File: src/rtl/obuf_reader_if.sv
// Output stream bundle of the output-buffer reader.
// A beat transfers on every rising clock edge where valid and ready are both 1.
// While valid=1 and ready=0, the master holds data and last stable.
interface obuf_reader_if #(
  parameter int VEC_WIDTH = 64
);
  logic [VEC_WIDTH-1:0] data;
  logic                 valid;
  logic                 ready;
  logic                 last;

  modport master (output data, output valid, output last, input ready);
  modport slave  (input data, input valid, input last, output ready);
endinterface

File: src/rtl/obuf_reader.sv
// Read-side engine for the INT4x16 output buffer: reads num words from address 0
// and streams them out through a 2-entry fall-through FIFO that absorbs RAM latency.
module obuf_reader #(
  parameter int VEC_WIDTH = 64,
  parameter int ARR_DEPTH = 64,
  parameter int ADDR_W    = 6
) (
  input  logic                 i_clk,
  input  logic                 i_rst_n,
  input  logic                 i_start,
  input  logic [ADDR_W:0]      i_num,
  output logic                 o_ram_re,
  output logic [ADDR_W-1:0]    o_ram_addr,
  input  logic [VEC_WIDTH-1:0] i_ram_data,
  obuf_reader_if.master        out_if,
  output logic                 o_busy,
  output logic                 o_done,
  output logic [1:0]           o_state_dbg
);

  typedef enum logic [1:0] {
    S_IDLE  = 2'd0,
    S_READ  = 2'd1,
    S_DRAIN = 2'd2,
    S_DONE  = 2'd3
  } state_e;

  state_e               state_q, state_d;
  logic [ADDR_W:0]      num_q, num_d;
  logic [ADDR_W:0]      issued_q, issued_d;
  logic [ADDR_W:0]      sent_q, sent_d;
  logic [ADDR_W-1:0]    rd_addr_q, rd_addr_d;
  logic [ADDR_W-1:0]    ram_addr_q, ram_addr_d;
  logic                 inflight_q, inflight_d;
  logic [VEC_WIDTH-1:0] fifo_q [2];
  logic                 wr_ptr_q, rd_ptr_q;
  logic [1:0]           count_q, count_d;

  logic                 valid;
  logic                 pop;
  logic                 pop_fifo;
  logic                 push;
  logic                 issue;
  logic [1:0]           occ;
  logic [1:0]           occ_after_pop;

  // Fall-through: with an empty FIFO the in-flight RAM word is presented directly,
  // which gives first data two cycles after start.
  assign valid = (count_q != 2'd0) || inflight_q;
  assign pop   = valid && out_if.ready;

  always_comb begin
    out_if.data = '0;
    if (count_q != 2'd0) begin
      out_if.data = fifo_q[rd_ptr_q];
    end else if (inflight_q) begin
      out_if.data = i_ram_data;
    end
  end

  assign out_if.valid = valid;
  assign out_if.last  = valid && (sent_q == (num_q - (ADDR_W+1)'(1)));

  // A word that arrives into an empty FIFO and is taken immediately is never stored.
  assign pop_fifo = pop && (count_q != 2'd0);
  assign push     = inflight_q && ((count_q != 2'd0) || !pop);

  // Credit: buffered plus in-flight words, after this cycle's pop, must leave room.
  assign occ           = count_q + {1'b0, inflight_q};
  assign occ_after_pop = occ - {1'b0, pop};
  assign issue         = (state_q == S_READ) && (issued_q < num_q) && (occ_after_pop < 2'd2);

  assign o_ram_re    = issue;
  assign o_ram_addr  = issue ? rd_addr_q : ram_addr_q;
  assign o_busy      = (state_q != S_IDLE);
  assign o_done      = (state_q == S_DONE);
  assign o_state_dbg = state_q;

  always_comb begin
    state_d    = state_q;
    num_d      = num_q;
    issued_d   = issued_q + (ADDR_W+1)'(issue);
    sent_d     = sent_q + (ADDR_W+1)'(pop);
    rd_addr_d  = rd_addr_q + ADDR_W'(issue);
    ram_addr_d = issue ? rd_addr_q : ram_addr_q;
    inflight_d = issue;
    count_d    = count_q + 2'(push) - 2'(pop_fifo);
    unique case (state_q)
      S_IDLE: begin
        if (i_start) begin
          num_d     = i_num;
          issued_d  = '0;
          sent_d    = '0;
          rd_addr_d = '0;
          state_d   = (i_num == '0) ? S_DONE : S_READ;
        end
      end
      S_READ: begin
        if (issued_d == num_q) state_d = S_DRAIN;
      end
      S_DRAIN: begin
        if (sent_d == num_q) state_d = S_DONE;
      end
      S_DONE: begin
        state_d = S_IDLE;
      end
      default: state_d = S_IDLE;
    endcase
  end

  always_ff @(posedge i_clk or negedge i_rst_n) begin
    if (!i_rst_n) begin
      state_q    <= S_IDLE;
      num_q      <= '0;
      issued_q   <= '0;
      sent_q     <= '0;
      rd_addr_q  <= '0;
      ram_addr_q <= '0;
      inflight_q <= 1'b0;
      count_q    <= 2'd0;
      wr_ptr_q   <= 1'b0;
      rd_ptr_q   <= 1'b0;
      fifo_q[0]  <= '0;
      fifo_q[1]  <= '0;
    end else begin
      state_q    <= state_d;
      num_q      <= num_d;
      issued_q   <= issued_d;
      sent_q     <= sent_d;
      rd_addr_q  <= rd_addr_d;
      ram_addr_q <= ram_addr_d;
      inflight_q <= inflight_d;
      count_q    <= count_d;
      if (push) begin
        fifo_q[wr_ptr_q] <= i_ram_data;
        wr_ptr_q         <= ~wr_ptr_q;
      end
      if (pop_fifo) begin
        rd_ptr_q <= ~rd_ptr_q;
      end
    end
  end

  always_ff @(posedge i_clk) begin
    if (i_rst_n) begin
      assert (!(push && !pop_fifo && (count_q == 2'd2)));
      if ((state_q == S_IDLE) && i_start) begin
        assert (i_num <= (ADDR_W+1)'(ARR_DEPTH));
      end
    end
  end

endmodule

File: src/flat_wrapper.sv
// flat-port wrapper written by rule: the top's interface ports become plain ports
module obuf_reader_flat 
#(
  parameter int VEC_WIDTH = 64,
  parameter int ARR_DEPTH = 64,
  parameter int ADDR_W    = 6
)
  (i_clk, i_rst_n, i_start, i_num, o_ram_re, o_ram_addr, i_ram_data, o_busy, o_done, o_state_dbg, out_if_data, out_if_valid, out_if_last, out_if_ready);
  obuf_reader_if #(.VEC_WIDTH(VEC_WIDTH)) out_if_i ();
  input  logic i_clk;
  input  logic i_rst_n;
  input  logic i_start;
  input  logic [ADDR_W:0] i_num;
  output logic o_ram_re;
  output logic [ADDR_W-1:0] o_ram_addr;
  input  logic [VEC_WIDTH-1:0] i_ram_data;
  output logic o_busy;
  output logic o_done;
  output logic [1:0] o_state_dbg;
  output wire logic [$bits(out_if_i.data)-1:0] out_if_data;
  output wire logic [$bits(out_if_i.valid)-1:0] out_if_valid;
  output wire logic [$bits(out_if_i.last)-1:0] out_if_last;
  input wire logic [$bits(out_if_i.ready)-1:0] out_if_ready;
  assign out_if_data = out_if_i.data;
  assign out_if_valid = out_if_i.valid;
  assign out_if_last = out_if_i.last;
  assign out_if_i.ready = out_if_ready;
  obuf_reader #(.VEC_WIDTH(VEC_WIDTH), .ARR_DEPTH(ARR_DEPTH), .ADDR_W(ADDR_W)) u_core (.i_clk(i_clk), .i_rst_n(i_rst_n), .i_start(i_start), .i_num(i_num), .o_ram_re(o_ram_re), .o_ram_addr(o_ram_addr), .i_ram_data(i_ram_data), .out_if(out_if_i), .o_busy(o_busy), .o_done(o_done), .o_state_dbg(o_state_dbg));
endmodule
File: config.mk
export PLATFORM = ihp-sg13g2
export DESIGN_NAME = obuf_reader_flat
export DESIGN_NICKNAME = d
export VERILOG_FILES = /design/src/rtl/obuf_reader_if.sv /design/src/rtl/obuf_reader.sv /design/src/flat_wrapper.sv
export SDC_FILE = /design/constraint.sdc
export NUM_CORES = 1
export LEC_CHECK = 0
export ABC_CLOCK_PERIOD_IN_PS = 1600
export BUFFER_PORTS_ARGS = -buffer_cell sg13g2_buf_4
export CAP_MARGIN = 20
export CORE_MARGIN = 17
export CORE_UTILIZATION = 45
export CTS_CLUSTER_DIAMETER = 80
export DETAILED_ROUTE_END_ITERATION = 10
export PLACE_DENSITY = 0.7
export SLEW_MARGIN = 30
export SYNTH_ARGS = -nofsm -noshare
export SYNTH_HDL_FRONTEND = slang
export SYNTH_SLANG_ARGS = --single-unit
File: constraint.sdc
create_clock -name i_clk -period 1.6 [get_ports i_clk]
set_input_delay 0.32 -clock i_clk [delete_from_list [all_inputs] [get_ports i_clk]]
set_output_delay 0.32 -clock i_clk [all_outputs]
set_load 0.05 [all_outputs]
Yosys cells after proc, flatten, opt, wreduce, memory -nomap -nowiden
Index checks and enable logic that the tools add are counted.

storage, ports and cells
  word-level logic and storage cells = 74
  register bits after elaboration = 168
  output and inout bits = 77
  bits of input ports = 75

cells by class
  reduce and logical (&&, ||, !) cells = 16
  bitwise logic cells = 4
  add/sub/neg operators = 8
  $lt $le $gt $ge = 5
  eq/ne operators = 9
  mux-type cells = 20

operators with widths
  kind                   number
  $mux W64               6
  $bwmux W128            1
  $demux W64 S1          1
  $mux W7                4
  $eq A7 B7 Y1           3
  $mux W6                3
  $add A7 B1 Y7          2
  $mux W2                4
  $pmux W2 S4            1
  $logic_and A1 B1 Y1    7
  $logic_not A7 Y1       1
  $lt A7 B7 Y1           1
  $sub A7 B1 Y7 const B  1
  $add A6 B1 Y6          1
  $add A2 B1 Y2          2
  $eq A2 B2 Y1 const B   2
  $ge A2 B2 Y1 const B   2
  $ne A2 B2 Y1 const B   2
  $not A1 Y2             2
  $reduce_bool A2 Y1     2
  $sub A2 B1 Y2          2
  $reduce_and A3 Y1      1
  $eq A2 B1 Y1 const B   1
  $logic_not A2 Y1       1
  other kinds (7)        9

Longest topological paths before layout
  word-level depth = 10
  gate-level depth with buffers = 10
  mapped depth without buffers = 9

Least setup slack after synthesis
OpenSTA, ideal clock, no wires.

  kind = input port to output port
  from = in out_if_ready
  to = out o_ram_addr[1]
  required time = 1280 ps
  slack = -88 ps
  arrival = 1368 ps
  stages = 8
  path buffers = 3
  cells stage by stage = buf_8 -> nor2b_2 -> mux2_1 -> a221oi_1 -> o21ai_1 -> buf_4 -> buf_2 -> mux2_1

between the ends
  cells in the longest elaborated chain, start to end = 5

RTL lines
  item                 RTL line            RTL
  start, declared      flat_wrapper.sv:23  input wire logic [$bits(out_if_i.ready)-1:0] out_if_ready;
  $logic_and A1 B1 Y1  obuf_reader.sv:50   assign pop = valid && out_if.ready;
  $sub A2 B1 Y2        obuf_reader.sv:70   assign occ_after_pop = occ - {1'b0, pop};
  $lt A2 B2 Y1         obuf_reader.sv:71   assign issue = (state_q == S_READ) && (issued_q < num_q) && (occ_after_pop < 2'd2);
  $logic_and A1 B1 Y1  obuf_reader.sv:71
  $mux W6              obuf_reader.sv:74   assign o_ram_addr = issue ? rd_addr_q : ram_addr_q;
  end, declared        flat_wrapper.sv:15  output logic [ADDR_W-1:0] o_ram_addr;

No other way between the ends.

Worst setup path after layout
  from = reg u_core.num_q[0]
  to = out o_ram_addr[3]

between the ends
  cells in the longest elaborated chain, start to end = 4

RTL lines
  item                               RTL line            RTL
  start, declared                    obuf_reader.sv:29   logic [ADDR_W:0] num_q, num_d;
  start signal, assigned             obuf_reader.sv:127  num_q <= num_d;
  $lt A7 B7 Y1                       obuf_reader.sv:71
  $logic_and A1 B1 Y1 (2 in series)  obuf_reader.sv:71
  $mux W6                            obuf_reader.sv:74

No other way between the ends.

==> results.txt <==
----------------------------------------------------
[Pwr]
  NetSw ... between 6 and 7 mW
  Leakage component of the power ... ~1000 nW
  Portion of total power attributed to sequential cells ... 38.7%
  Power per cell area ... around 1100 mW/mm^2
  Clock power share ... around a fifth
  Portion of total power attributed to combinational logic ... 42.4%
  Worst vdd ir ... ~17,000 uV
  Fraction of power spent switching nets ... 28.76%
  Cell-internal power ... ~17 mW

[Yosys]
  Post-synthesis simple-gate area fraction ... 14.52%
  Area of the mapped netlist ... 0.01577 sq mm
  Seq/Total Area, Yosys ... 52.19%
  Xor-xnor portion of the synthesized cell area ... 2.854%
  Count of different cell masters after synthesis ... 33
  Portion of netlist area occupied by mux cells ... ~16%
  Synth Instances ... 842
  Post-synth net total ... 917
  Flip-flop and latch count after synthesis ... 168
  Yosys warning total ... 1
  Main combinational cell family by area after synthesis ... multiplexers
  Top FF cell, synth ... sg13g2_dfrbpq_1
  Syn avg cell area ... roughly 19 sq um
  Compound-gate portion of the synthesized area ... 9.480%

[Clock network]
  Root buffer selected by CTS ... sg13g2_buf_8
  Clk sink count ... 168
  Number of buffers created by CTS ... roughly 50
  Number of levels in the clock H-tree ... 5
  Max Buffers Root-to-Sink ... 3
  TritonCTS clock tree ... done
  Number of hold-repair buffers added at the cts stage ... 0
  Clock-pin slew of the registers on the worst-case setup and hold paths ... 30 ps
  Skew-Pair Late Insertion Delay ... 370 ps

[Timing]
  Unrepaired setup endpoints after global routing ... yes
  Final worst-path setup slack ... -351.3 ps
  Final Hold Fails ... 0
  Total negative setup slack ... -5378 ps
  Crit share post-route ... 122.0%
  Fin. max-slew vios ... 0
  Number of max-fanout violations in the final report ... 1
  Max Clk Rate ... 512.5 MHz
  Count of endpoints failing setup in the final report ... 64
  Max Clock Skew ... 8.936 ps
  Normalized max-slew margin ... 90.42%
  Minimum clock period after layout ... 1951 ps
  Actual transition at the worst max-transition pin ... 240.2 ps

[Place]
  DP Wirelength ... about 24 mm
  Global placer's final weighted congestion ... between 0.5 and 0.6
  Pre-CTS worst setup slack ... -133.3 ps
  Area of placed instances ... 0.01873 sq mm
  Post-Place Cells ... about 1,100
  Count of buffers inserted at the top-level ports ... 151

[Global routing]
  Overflow after GRT ... 0
  Maximum number of pins on one net before global-route repair ... 17
  Vias in the first global route ... ~7,600
  Antenna violations before repair ... 0
  Global-route wire length before repair ... 50.72 mm
  Overall Global Routing Usage ... under 10%

[Critical path]
  Worst reg2reg path depth ... 16
  Most used cell along the critical path ... sg13g2_a221oi_1
  Worst endpoint required time ... approximately 1300 ps
  Crit path buf inv count ... 2
  List of cells traversed by the critical path ... nor2b_2 > a221oi_1 > a221oi_1 > o21ai_1 > buf_4 > mux2_2 > buf_8
  Crit path depth ... 7
  Kind of critical path ... flop to output pin
  Kind of cell adding the most delay to the critical path ... compound AO/OA/AOI/OAI gates
  CP max stage cell ... sg13g2_mux2_2
  Peak fanout along the critical path ... 8
  Critical path startpoint category ... flop
  Largest stage delay on the critical path ... 210 ps
  Critical Path End Type ... output pin
  Crit path DAT ... 1630 ps

[Min path]
  Min-delay worst type ... input pin to flop
  Worst Hold Path Cells ... 3

[Routing]
  Metal4 routed WL ... ~610 um
  Detail-routed net length per standard cell ... 27.80 um
  Count of nets left with antenna violations after detail routing ... 0
  DR DRC count ... 0
  Routed via count divided by cell count ... 5.997
  Initial DRT Pass Iterations ... 4
  Detailed-routing wirelength on Metal2 ... 18.09 mm
  Total wirelength of the detailed-routed design ... 32.70 mm
  Highest layer used for signal routing ... Metal4
  Routed wl Metal3 ... 14.00 mm
  Detailed router's first-iteration violation count ... 238
  Via count ... 7,052

[Die]
  Height of the chip ... 221.2 um
  Core Region ... 0.03458 sq mm
  Well Taps ... 0
  I/O pin count ... 152
  Die outline width ... about 220 um
  # rows ... 49
  Effective utilization at floorplan ... 45.60%
  Die area ... a little under 0.05 sq mm

[Run status]
  Run status ... finished, violations left
  Failing checks ... max-fanout violations, negative setup slack

[Finish]
  Final non-filler cell total ... 1,176
  Area grow syn2layout ... 39.72%
  Final core utilization ... 63.71%
  Number of nets at the end of the flow ... between 1,000 and 1,500
  Total inserted antenna cells ... 0
  Share of post-route cells with drive strength above 1 ... 27.72%
  Post-route cell area ... 0.02203 sq mm

[Job]
  Max-cap violation count ... 0

----------------------------------------------------
[power groups by stage]
| stage | registers, mW | logic [mW] | clock network (mW) |
|---|---|---|---|
| 2_1_floorplan | 8.76 | 5.35 | 0 |
| 3_3_place_gp | 8.93 | 7.64 | 0 |
| 3_5_place_dp | 8.99 | 7.73 | 0 |
| 4_1_cts | 8.96 | 9.58 | 4.41 |
| 5_1_grt | 9.11 | 10.5 | 4.62 |
| 6_report | 8.97 | 9.83 | 4.37 |
[what timing repair did]
item,CTS,global route
setup buffers,36,12
pin swaps,59,24
resized for setup,141,40
setup endpoints to repair,78,135
[per-stage QoR]
stage	hold WS, ps	power, mW
floorplan	266.0	14.11
finish	120.3	23.17
global placement	276.2	16.57
detailed placement	276.7	16.71
global route	103.7	24.20
CTS	96.29	22.95
[synthesized netlist by cell type, types with 9 or more instances]
library cell / count / area share, %
sg13g2_xor2_1: 11 / 1.0
sg13g2_dfrbpq_1: 168 / 52
sg13g2_nand2_1: 24 / 1.1
sg13g2_nand2b_1: 9 / 0.52
sg13g2_nor2b_1: 74 / 4.3
sg13g2_o21ai_1: 77 / 4.4
sg13g2_mux2_1: 143 / 16
sg13g2_a21oi_1: 72 / 4.1
sg13g2_nor2_1: 30 / 1.4
sg13g2_xnor2_1: 20 / 1.8
sg13g2_inv_1: 15 / 0.52
sg13g2_buf_1: 60 / 2.8
sg13g2_nand3_1: 71 / 4.1
[cells in the final DEF (no fill, tap or decap), drive strengths merged, types with 4 or more instances in the layout]
| master | n |
|---|---|
| a21oi | 73 |
| a221oi | 4 |
| and2 | 4 |
| and4 | 4 |
| buf | 400 |
| dfrbpq | 168 |
| inv | 23 |
| mux2 | 143 |
| nand2 | 24 |
| nand2b | 9 |
| nand3 | 71 |
| nand3b | 4 |
| nand4 | 7 |
| nor2 | 31 |
| nor2b | 76 |
| nor3 | 7 |
| o21ai | 77 |
| or2 | 5 |
| xnor2 | 20 |
| xor2 | 11 |
[worst reg2reg max path: stages, from the launching register on]
cell	delay, ps
sg13g2_dfrbpq_2	200
sg13g2_nand2b_1	110
sg13g2_buf_1	80
sg13g2_buf_1	60
sg13g2_buf_2	70
sg13g2_buf_1	60
sg13g2_buf_1	60
sg13g2_buf_1	60
sg13g2_buf_1	60
sg13g2_nor2b_2	90
sg13g2_buf_1	70
sg13g2_o21ai_1	100
sg13g2_nand3_1	80
sg13g2_mux2_1	120
sg13g2_a221oi_1	150
sg13g2_a21oi_2	120
sg13g2_or2_1	120
[sequential cells by signal, summed over array words and instances (netlist names)]
name	count
u_core.wr_ptr_q	1
u_core.count_q	2
u_core.ram_addr_q	6
u_core.sent_q	7
u_core.fifo_q	128
u_core.num_q	7
u_core.inflight_q	1
u_core.rd_ptr_q	1
u_core.issued_q	7
u_core.rd_addr_q	6
u_core.o_state_dbg	2
[logic make-up (layout without fill, tap and decap cells)]
kind of cell              count (synthesis)  after routing
and+or+nand+nor                         251            251
xor gates and xnor gates                 31             31
AOI/OAI and AO/OA                       160            160
muxes                                   143            143
buffers and inverters                    89            423
DFF                                     168            168
[cell type report]
cell class                      instances  area [sq um]
Clock buffer                           49          1504
Clock inverter                          8         43.55
Fill cell                            1625         12550
Inverter                               15         85.28
Multi-Input combinational cell        585          6884
Sequential cell                       168          8248
Timing Repair Buffer                  351          5267
[layer usage]
layer / vias up / track usage (%)
Metal4: 0 / 0.06283
Metal3: 102 / 13.96
Metal1: 3732 / -
Metal5: - / 0
Metal2: 3218 / 22.11
[worst paths after layout]
path,start,endpoint,slack [ps]
worst max-delay path,u_core.num_q[0],o_ram_addr[3],-350
worst min register to register,u_core.wr_ptr_q,u_core.wr_ptr_q,300
worst max register to register,u_core.num_q[2],u_core.o_state_dbg[0],-130
worst min-delay path,i_num[0],u_core.num_q[0],120
min in group asynchronous,i_rst_n,u_core.o_state_dbg[1],230
max in group asynchronous,i_rst_n,u_core.fifo_q[60],900
Power figures use the tool's default switching activity.
